--- src/rtl/sum_tree_pkg.sv ---
// Shared constants and helpers for the sum_tree_ext datapath: width maths
// and the saturate/wrap output fitting used on the total and extrinsic lanes.
package sum_tree_pkg;

    localparam logic MODE_SIGNED    = 1'b0;
    localparam logic MODE_MAGNITUDE = 1'b1;

    // Working width for fit(); the accumulator width must stay below this.
    localparam int FIT_W = 64;

    function automatic int clog2(input int n);
        int r;
        int v;
        r = 0;
        v = 1;
        while (v < n) begin
            v = v * 2;
            r = r + 1;
        end
        return r;
    endfunction

    // Number of tree nodes present after l pairwise-add levels.
    function automatic int level_count(input int n, input int l);
        int c;
        c = n;
        for (int k = 0; k < l; k++) begin
            c = (c + 1) / 2;
        end
        return c;
    endfunction

    function automatic logic signed [FIT_W-1:0] fit(
        input  logic signed [FIT_W-1:0] v,
        input  int                      out_w,
        input  bit                      saturate,
        output logic                    changed
    );
        logic signed [FIT_W-1:0] hi;
        logic signed [FIT_W-1:0] lo;
        logic signed [FIT_W-1:0] wrapped;
        hi      = (64'sd1 <<< (out_w - 1)) - 64'sd1;
        lo      = -hi - 64'sd1;
        wrapped = (v <<< (FIT_W - out_w)) >>> (FIT_W - out_w);
        changed = (v > hi) || (v < lo);
        if (!saturate) begin
            return wrapped;
        end
        if (v > hi) begin
            return hi;
        end
        if (v < lo) begin
            return lo;
        end
        return v;
    endfunction

endpackage

--- src/rtl/sum_tree_ext_level.sv ---
// One registered level of the adder tree: nodes 2k and 2k+1 are summed,
// an odd trailing node passes through unchanged.
module sum_tree_level #(
    parameter int IN_COUNT  = 2,
    parameter int ACC_WIDTH = 10
) (
    input  logic                                    clk,
    input  logic                                    reset,
    input  logic                                    en,
    input  logic [IN_COUNT*ACC_WIDTH-1:0]           in_data,
    output logic [((IN_COUNT+1)/2)*ACC_WIDTH-1:0]   out_data
);

    localparam int OUT_COUNT = (IN_COUNT + 1) / 2;

    logic [OUT_COUNT*ACC_WIDTH-1:0] node_d;
    logic [OUT_COUNT*ACC_WIDTH-1:0] node_q;

    for (genvar k = 0; k < OUT_COUNT; k++) begin : g_node
        if (2 * k + 1 < IN_COUNT) begin : g_pair
            assign node_d[k*ACC_WIDTH +: ACC_WIDTH] =
                in_data[(2*k)*ACC_WIDTH +: ACC_WIDTH] + in_data[(2*k+1)*ACC_WIDTH +: ACC_WIDTH];
        end else begin : g_pass
            assign node_d[k*ACC_WIDTH +: ACC_WIDTH] = in_data[(2*k)*ACC_WIDTH +: ACC_WIDTH];
        end
    end

    always_ff @(posedge clk or posedge reset) begin
        if (reset) begin
            node_q <= '0;
        end else if (en) begin
            node_q <= node_d;
        end
    end

    assign out_data = node_q;

endmodule

--- src/rtl/sum_tree_ext.sv ---
// Pipelined masked sum tree with per-lane leave-one-out outputs. Data, valid
// and tag move together as a stall-able train; a stall freezes every stage.
module sum_tree_ext
    import sum_tree_pkg::*;
#(
    parameter int TAG_WIDTH   = 32,
    parameter int BLOCKLENGTH = 4,
    parameter int DATA_WIDTH  = 8,
    parameter int OUT_WIDTH   = 8,
    parameter bit SATURATE    = 1'b1
) (
    input  logic                            clk,
    input  logic                            reset,
    input  logic                            valid_in,
    output logic                            ready_out,
    input  logic [TAG_WIDTH-1:0]            tag_in,
    input  logic [DATA_WIDTH*BLOCKLENGTH-1:0] data_in,
    input  logic [BLOCKLENGTH-1:0]          mask_in,
    input  logic                            mode_in,
    output logic                            valid_out,
    input  logic                            ready_in,
    output logic [TAG_WIDTH-1:0]            tag_out,
    output logic [OUT_WIDTH-1:0]            sum,
    output logic [OUT_WIDTH*BLOCKLENGTH-1:0] ext_out,
    output logic                            overflow,
    output logic                            busy
);

    localparam int N      = BLOCKLENGTH;
    localparam int LEVELS = clog2(N);
    localparam int ACC    = DATA_WIDTH + LEVELS + 1;
    localparam int STAGES = LEVELS + 2;

    logic                 advance;
    logic [STAGES-1:0]    vld_d, vld_q;
    logic [TAG_WIDTH-1:0] tag_d [STAGES];
    logic [TAG_WIDTH-1:0] tag_q [STAGES];
    logic [N*ACC-1:0]     x_d [LEVELS+1];
    logic [N*ACC-1:0]     x_q [LEVELS+1];
    logic [ACC-1:0]       total;
    logic [OUT_WIDTH-1:0]   sum_d, sum_q;
    logic [OUT_WIDTH*N-1:0] ext_d, ext_q;
    logic                   ovf_d, ovf_q;

    assign advance   = !vld_q[STAGES-1] || ready_in;
    assign ready_out = advance;

    // x_q[0] is the input register; x_q[1..LEVELS] keep lane values aligned with the tree.
    for (genvar l = 0; l <= LEVELS; l++) begin : g_lvl
        localparam int CNT = level_count(N, l);
        logic [CNT*ACC-1:0] bus;
        if (l == 0) begin : g_root
            assign bus = x_q[0];
        end else begin : g_add
            sum_tree_level #(
                .IN_COUNT  (level_count(N, l - 1)),
                .ACC_WIDTH (ACC)
            ) u_level (
                .clk      (clk),
                .reset    (reset),
                .en       (advance),
                .in_data  (g_lvl[l-1].bus),
                .out_data (bus)
            );
        end
    end

    assign total = g_lvl[LEVELS].bus;

    always_comb begin
        logic signed [ACC-1:0]   lane;
        logic signed [FIT_W-1:0] total_w;
        logic signed [FIT_W-1:0] diff_w;
        logic signed [FIT_W-1:0] fitted;
        logic                    changed;

        vld_d = {vld_q[STAGES-2:0], valid_in};
        tag_d[0] = tag_in;
        for (int s = 1; s < STAGES; s++) begin
            tag_d[s] = tag_q[s-1];
        end

        x_d[0] = '0;
        for (int i = 0; i < N; i++) begin
            lane = ACC'($signed(data_in[i*DATA_WIDTH +: DATA_WIDTH]));
            if (mode_in == MODE_MAGNITUDE && lane[ACC-1]) begin
                lane = -lane;
            end
            x_d[0][i*ACC +: ACC] = mask_in[i] ? lane : '0;
        end
        for (int k = 1; k <= LEVELS; k++) begin
            x_d[k] = x_q[k-1];
        end

        total_w = FIT_W'($signed(total));
        fitted  = fit(total_w, OUT_WIDTH, SATURATE, changed);
        sum_d   = fitted[OUT_WIDTH-1:0];
        ovf_d   = changed;
        ext_d   = '0;
        for (int i = 0; i < N; i++) begin
            diff_w = total_w - FIT_W'($signed(x_q[LEVELS][i*ACC +: ACC]));
            fitted = fit(diff_w, OUT_WIDTH, SATURATE, changed);
            ext_d[i*OUT_WIDTH +: OUT_WIDTH] = fitted[OUT_WIDTH-1:0];
            ovf_d = ovf_d | changed;
        end
    end

    always_ff @(posedge clk or posedge reset) begin
        if (reset) begin
            vld_q <= '0;
            for (int s = 0; s < STAGES; s++) begin
                tag_q[s] <= '0;
            end
            for (int k = 0; k <= LEVELS; k++) begin
                x_q[k] <= '0;
            end
            sum_q <= '0;
            ext_q <= '0;
            ovf_q <= 1'b0;
        end else if (advance) begin
            vld_q <= vld_d;
            for (int s = 0; s < STAGES - 1; s++) begin
                tag_q[s] <= tag_d[s];
            end
            for (int k = 0; k <= LEVELS; k++) begin
                x_q[k] <= x_d[k];
            end
            // Result registers only update for a real beat, so bubbles keep the last result visible.
            if (vld_q[STAGES-2]) begin
                tag_q[STAGES-1] <= tag_d[STAGES-1];
                sum_q <= sum_d;
                ext_q <= ext_d;
                ovf_q <= ovf_d;
            end
        end
    end

    assign valid_out = vld_q[STAGES-1];
    assign tag_out   = tag_q[STAGES-1];
    assign sum       = sum_q;
    assign ext_out   = ext_q;
    assign overflow  = ovf_q;
    assign busy      = |vld_q;

endmodule

--- config.mk ---
export PLATFORM = ihp-sg13g2
export DESIGN_NAME = sum_tree_ext
export DESIGN_NICKNAME = d
export VERILOG_FILES = /design/src/rtl/sum_tree_pkg.sv /design/src/rtl/sum_tree_ext_level.sv /design/src/rtl/sum_tree_ext.sv
export SDC_FILE = /design/constraint.sdc
export NUM_CORES = 1
export LEC_CHECK = 0
export ABC_AREA = 0
export ABC_CLOCK_PERIOD_IN_PS = 14020
export BUFFER_PORTS_ARGS = -buffer_cell sg13g2_buf_1
export CAP_MARGIN = 20
export CORE_MARGIN = 20
export CORE_UTILIZATION = 35
export CTS_BUF_LIST = sg13g2_buf_4
export DETAILED_ROUTE_END_ITERATION = 12
export PLACE_DENSITY_LB_ADDON = 0.1
export SYNTH_ARGS = -nofsm -noshare
export SYNTH_HDL_FRONTEND = slang
export SYNTH_HIERARCHICAL = 1
export SYNTH_SLANG_ARGS = --single-unit
--- constraint.sdc ---
create_clock -name clk -period 14.02 [get_ports clk]
set_input_delay 4.206 -clock clk [delete_from_list [all_inputs] [get_ports clk]]
set_output_delay 4.206 -clock clk [all_outputs]
set_load 0.01 [all_outputs]
==> out/qor.txt, run 1 <==
outcome = finished, violations left
violated checks = fanout limit
max incr delay on CP = 0.20 ns
fin util = 38.2%
Arrival @ worst endpoint = 4.91 ns
Setup-failing EPs final = 0
multi-input logic area = 13700 µm²
Worst path slowest cell = nor2b_1
drt initial violations = 491
num rows = 77
# diodes = 0
R2R cell count = 12
Die Area = 112000 µm²
stages on the worst setup path = 5
GR Overflow Total = 0
Initial Util = 35.6%
Tap Cells = 0
Warnings, synthesis = 5
Seq cells post-synth = 314
total CTS buffers = 75
post-CTS setup buffers = 0
DRT antenna net count = 0
P per Cell Area = 109 nW/µm²
first-pass GRT wire length = 90100 µm
kind of critical path = in2out
sequential cell area = 15400 µm²
Clk network pwr share = 12.6%
Vias = 12300
Worst Clk Skew = 0.0227 ns
Cells after Synth = 1657
Detail Placement HPWL = 46400 µm
dpl cell area = 31400 µm²
Final Cycle Share = 65.0%
share of post-route cells with drive strength above 1 = 6.18%
Tmin final = 9.12 ns
clk slew on worst S/H paths = 0.04 ns
post-synth cell types = 40
net switching fraction of the power = 29.7%
largest net degree at the start of global routing = 17
final wirelength = 58800 µm
Syn Area/Cell = 18.4 µm²
core area = 85800 µm²
drt drc = 0
Synth area leaders = dfrbpq_1 50%, mux2_1 14%, o21ai_1 5.1%
VDD IR max = 0.00150 V
area leader, netlist = dfrbpq_1
Req. time, crit path = 9.81 ns
Mapped Nets = 1730
Least-Margin Pin Slew = 0.547 ns
# resized after CTS = 0
delay-heaviest family, CP = buffers and inverters
Worst slew margin = 78.2%
Hold Crit Class = reg2reg
leakage power = 3.46 µW
Clock Sinks = 314
type of origin of the critical path = input port
ys flop type = dfrbpq_1
final setup TNS = 0 ns
commonest non-fill, non-tap cells in the layout = 314 x dfrbpq_1, 291 x buf_1, 230 x mux2_1
share of power burned in registers = 52.9%
commonest non-fill, non-tap cell in the layout = dfrbpq_1
post-synth top area share = 50.4%
vias per inst = 6.28
Die Y = 335 µm
drt pass-1 iters = 4
Die Width = 335 µm
max_cap viols = 0
antenna violations before repair = 1
DR WL/cell = 30.0 µm
worst hold stages = 2
Seq/Total Area, Yosys = 50.4%
post-cts hold buffer count = 0
max-fanout violation count = 1
area grow syn2layout = 7.47%
Port-buffer cells = 148
most frequent cell on the critical path = buf_1
CP bufs+invs = 4
Psw = 1060 µW
CTS tree = built
Final Cell Area = 32800 µm²
worst-path maximum fanout = 8
RSZ-0062 raised after global routing = no
CTS Root Cell = buf_4
Ports = 149
Mapped Area = 30500 µm²
Final #Nets = 1993
Fmax achieved = 110 MHz
count of pins over their slew limit = 0
Comb power frac = 34.5%
Clock Latency Late Sink = 0.46 ns
cell-internal power = 2500 µW
CP endpoint kind = primary output
Final Hold Viols = 0
Layout fillers = 5377
CP cell instances = buf_1 -> nor2b_1 -> inv_1 -> buf_1 -> buf_1
CTS max path bufs = 3
Clock H-tree levels = 4
RePlAce Congestion = 0.525
total track usage = 6.83%
vias in the first global route = 13300
[cell families (layout without fill, tap and decap cells)]
group | after synthesis | count (layout) | synth area share (%)
AO/OA/AOI/OAI | 307 | 307 | 9.94
AND/OR/NAND/NOR | 542 | 542 | 15.7
flip-flops | 314 | 314 | 50.4
buffers and inverters | 149 | 449 | 4.80
XOR/XNOR | 113 | 113 | 5.37
multiplexers | 232 | 232 | 13.8
[state kept, by name (all words and copies together) (netlist names)]
signal / cells
vld_q: 4
g_lvl.bus: 36
ext_out: 32
sum: 8
overflow: 1
tag_out: 32
x_q: 36
x_d: 36
tag_d: 96
g_lvl.g_add.u_level/out_data: 33
[path summary, 6_finish.rpt]
check	endpoint	slack [ns]	start
setup / recovery	ready_out	4.90	ready_in
hold / removal	sum[4]	0.29	sum[4]
setup reg to reg	ext_out[5]	11.15	g_lvl[2].g_add.u_level/out_data[0]
hold reg to reg	sum[4]	0.29	sum[4]
max in group asynchronous	tag_d[95]	8.31	reset
min in group asynchronous	g_lvl[1].g_add.u_level/out_data[5]	4.06	reset
[stage by stage]
step           setup WS, ns  total power [µW]  hold slack, ns  std cells
3_5_place_dp           4.85              3150           0.276       1843
6_report               4.90              3560           0.287       1957
3_3_place_gp           4.89              3140           0.277       1843
4_1_cts                4.85              3600           0.288       1957
5_1_grt                4.79              3800           0.302       1957
2_1_floorplan          4.86              2890           0.262       1657
[Yosys cell counts, types with 4 or more instances]
cell        n
buf_4      11
nor4_1     11
or2_1      12
inv_1      42
xor2_1     27
buf_1      60
nor2b_2     7
nor2b_1    38
nand2b_1   52
dfrbpq_1  314
nand3b_1   11
a21oi_1    73
or3_1      10
mux2_1    230
xnor2_1    86
nand2b_2    4
nor2_1    113
a22oi_1    12
buf_8      17
or4_1       4
o21ai_1   173
nand3_1    44
and3_1     11
and2_1     30
nand4_1    17
nor3_1     28
a221oi_1   25
nand2_1   136
buf_2      15
a21o_1     21
and4_1      4
[metal layers]
metal / wire length (µm) / global-route usage [%]
Metal3: 29600 / 12.6
Metal4: 695 / 0.0114
Metal2: 28400 / 14.8
Metal5: 14 / 0
[layout make-up]
class                   count  area share [%]
multi-input cells        1194            41.7
clock inverters            33           0.658
inverters                  44           0.741
clock buffers              81            3.58
repair buffers            291            6.44
flip-flops and latches    314            46.9
[power by group through the flow]
stage	Sequential (µW)	Clock (µW)	Combinational, µW
6_report	1880	450	1230
4_1_cts	1900	459	1240
5_1_grt	1930	499	1380
3_5_place_dp	1910	0	1240
2_1_floorplan	1860	0	1030
3_3_place_gp	1910	0	1230
[worst reg2reg max path, stage by stage (launching register included)]
cell	delay, ns
dfrbpq_1	0.36
buf_1	0.22
nor2b_2	0.09
a221oi_1	0.36
or3_1	0.24
nand4_1	0.16
a221oi_1	0.49
nand2_2	0.14
o21ai_1	0.20
o21ai_1	0.12
and4_1	0.20
o21ai_1	0.09
mux2_1	0.12
No activity file was read; power rests on OpenSTA's default activity.
==> run 2, diff against run 1 <==
ABC_CLOCK_PERIOD_IN_PS = 8500   (was 14020)
clock period = 8.5 ns   (was 14.02 ns; I/O delays follow)
==> out/qor.txt, run 2 (same netlist as run 1, synthesis figures left out) <==
Tmin final = 5.88 ns
Power Total = 5880 µW (was 3560 µW)
Detail Placement HPWL = 46700 µm (was 46400 µm)
Final WS setup = 2.62 ns (was 4.90 ns)
outcome = finished, violations left (unchanged)
share of power burned in registers = 52.8% (was 52.9%)
CTS Root Cell = buf_4 (unchanged)
drt pass-1 iters = 5 (was 4)
Port-buffer cells = 148 (unchanged)
max-fanout violation count = 1 (unchanged)
Worst slew margin = 79.3% (was 78.2%)
Die Y = 335 µm (unchanged)
vias per inst = 6.25 (was 6.28)
commonest non-fill, non-tap cell in the layout = dfrbpq_1 (unchanged)
post-CTS setup buffers = 0 (unchanged)
Ports = 149 (unchanged)
CP endpoint kind = primary output (unchanged)
core area = 85800 µm² (unchanged)
drt drc = 0 (unchanged)
kind of critical path = in2out (unchanged)
Least-Margin Pin Slew = 0.518 ns (was 0.547 ns)
final setup TNS = 0 ns (unchanged)
worst-path maximum fanout = 7 (was 8)
largest net degree at the start of global routing = 17 (unchanged)
hold slack = 0.279 ns (was 0.287 ns)
CTS max path bufs = 3 (unchanged)
Clk network pwr share = 12.5% (was 12.6%)
RePlAce Congestion = 0.524 (was 0.525)
sequential cell area = 15400 µm² (unchanged)
Final Hold Viols = 0 (unchanged)
CTS tree = built (unchanged)
# diodes = 0 (unchanged)
# resized after CTS = 0 (unchanged)
Tap Cells = 0 (unchanged)
violated checks = fanout limit (unchanged)
Final Cycle Share = 69.2%
VDD IR max = 0.00506 V (was 0.00150 V)
max_cap viols = 0 (unchanged)
P per Cell Area = 180 nW/µm² (was 109 nW/µm²)
Arrival @ worst endpoint = 3.33 ns (was 4.91 ns)
leakage power = 3.47 µW (was 3.46 µW)
Comb power frac = 34.7% (was 34.5%)
num rows = 77 (unchanged)
Clock Sinks = 314 (unchanged)
max reg flops = 96 (unchanged)
multi-input logic area = 13700 µm² (unchanged)
DRT antenna net count = 0 (unchanged)
type of origin of the critical path = input port (unchanged)
drt initial violations = 462 (was 491)
count of pins over their slew limit = 0 (unchanged)
post-cts hold buffer count = 0 (unchanged)
commonest non-fill, non-tap cells in the layout = 314 x dfrbpq_1, 288 x buf_1, 230 x mux2_1 (was 314 x dfrbpq_1, 291 x buf_1, 230 x mux2_1)
Initial Util = 35.6% (unchanged)
Clock Latency Late Sink = 0.44 ns (was 0.46 ns)
Die Area = 112000 µm² (unchanged)
final wirelength = 59000 µm (was 58800 µm)
Fmax achieved = 170 MHz
RSZ-0062 raised after global routing = no (unchanged)
vias in the first global route = 13100 (was 13300)
Final #Nets = 1990 (was 1993)
cell-internal power = 4130 µW (was 2500 µW)
Vias = 12200 (was 12300)
first-pass GRT wire length = 90100 µm (about the same)
Layout fillers = 5382 (was 5377)
share of post-route cells with drive strength above 1 = 6.10% (was 6.18%)
GR Overflow Total = 0 (unchanged)
Req. time, crit path = 5.95 ns (was 9.81 ns)
DR WL/cell = 30.3 µm (was 30.0 µm)
Die Width = 335 µm (unchanged)
Setup-failing EPs final = 0 (unchanged)
Worst Clk Skew = 0.0122 ns (was 0.0227 ns)
net switching fraction of the power = 29.8% (was 29.7%)
post-place setup slack = 2.56 ns (was 4.85 ns)
total CTS buffers = 75 (unchanged)
Hold Crit Class = reg2reg (unchanged)
Clock H-tree levels = 4 (unchanged)
antenna violations before repair = 0 (was 1)
area grow syn2layout = 7.29% (was 7.47%)
total track usage = 6.83% (about the same)
clk slew on worst S/H paths = 0.04 ns (about the same)
Psw = 1750 µW (was 1060 µW)
[run 2: per-stage QoR]
step / std cells / cell area (µm²) / util [%]
after floorplan: 1657 / 30500 / -
after global placement: 1840 / 31400 / 36.6
after detailed placement: 1840 / 31400 / 36.6
after CTS: 1950 / 32700 / 38.2
after global routing: 1950 / 32700 / 38.2
final: 1950 / 32700 / 38.2
[run 2: layout make-up]
cell class	count	share of cell area, %
flip-flops and latches	314	47.0
multi-input cells	1194	41.8
repair buffers	288	6.38
clock buffers	81	3.59
inverters	44	0.742
clock inverters	29	0.560
[run 2: power groups by stage]
stage	clock network (µW)	logic, µW	registers (µW)
after floorplan	0	1700	3070
after global placement	0	2040	3140
after detailed placement	0	2060	3150
after CTS	750	2070	3120
after global routing	819	2280	3180
final	738	2040	3100
[run 2: layer usage]
metal / vias to the layer above / routed length (µm) / global-route usage (%)
Metal2: 5514 / 28600 / 15.0
Metal3: 130 / 29700 / 12.6
Metal4: 0 / 730 / 0
Metal1: 6540 / - / -
Metal5: - / 0 / 0
[run 2: worst paths after layout]
| kind | cells after the start | slack, ns | from | end |
|---|---|---|---|---|
| max | 4 | 2.62 | ready_in | ready_out |
| min | 2 | 0.28 | x_d[32] | x_q[30] |
| max reg2reg | 12 | 5.67 | g_lvl[2].g_add.u_level/out_data[0] | overflow |
| min reg2reg | 2 | 0.28 | x_d[32] | x_q[30] |
| max in group asynchronous | 8 | 4.62 | reset | tag_d[12] |
| min in group asynchronous | 2 | 2.42 | reset | g_lvl[2].g_add.u_level/out_data[3] |
[run 2: worst max-delay path, cell delays in order]
cell,delay [ns]
buf_1,0.05
nor2b_1,0.29
inv_1,0.29
buf_1,0.14
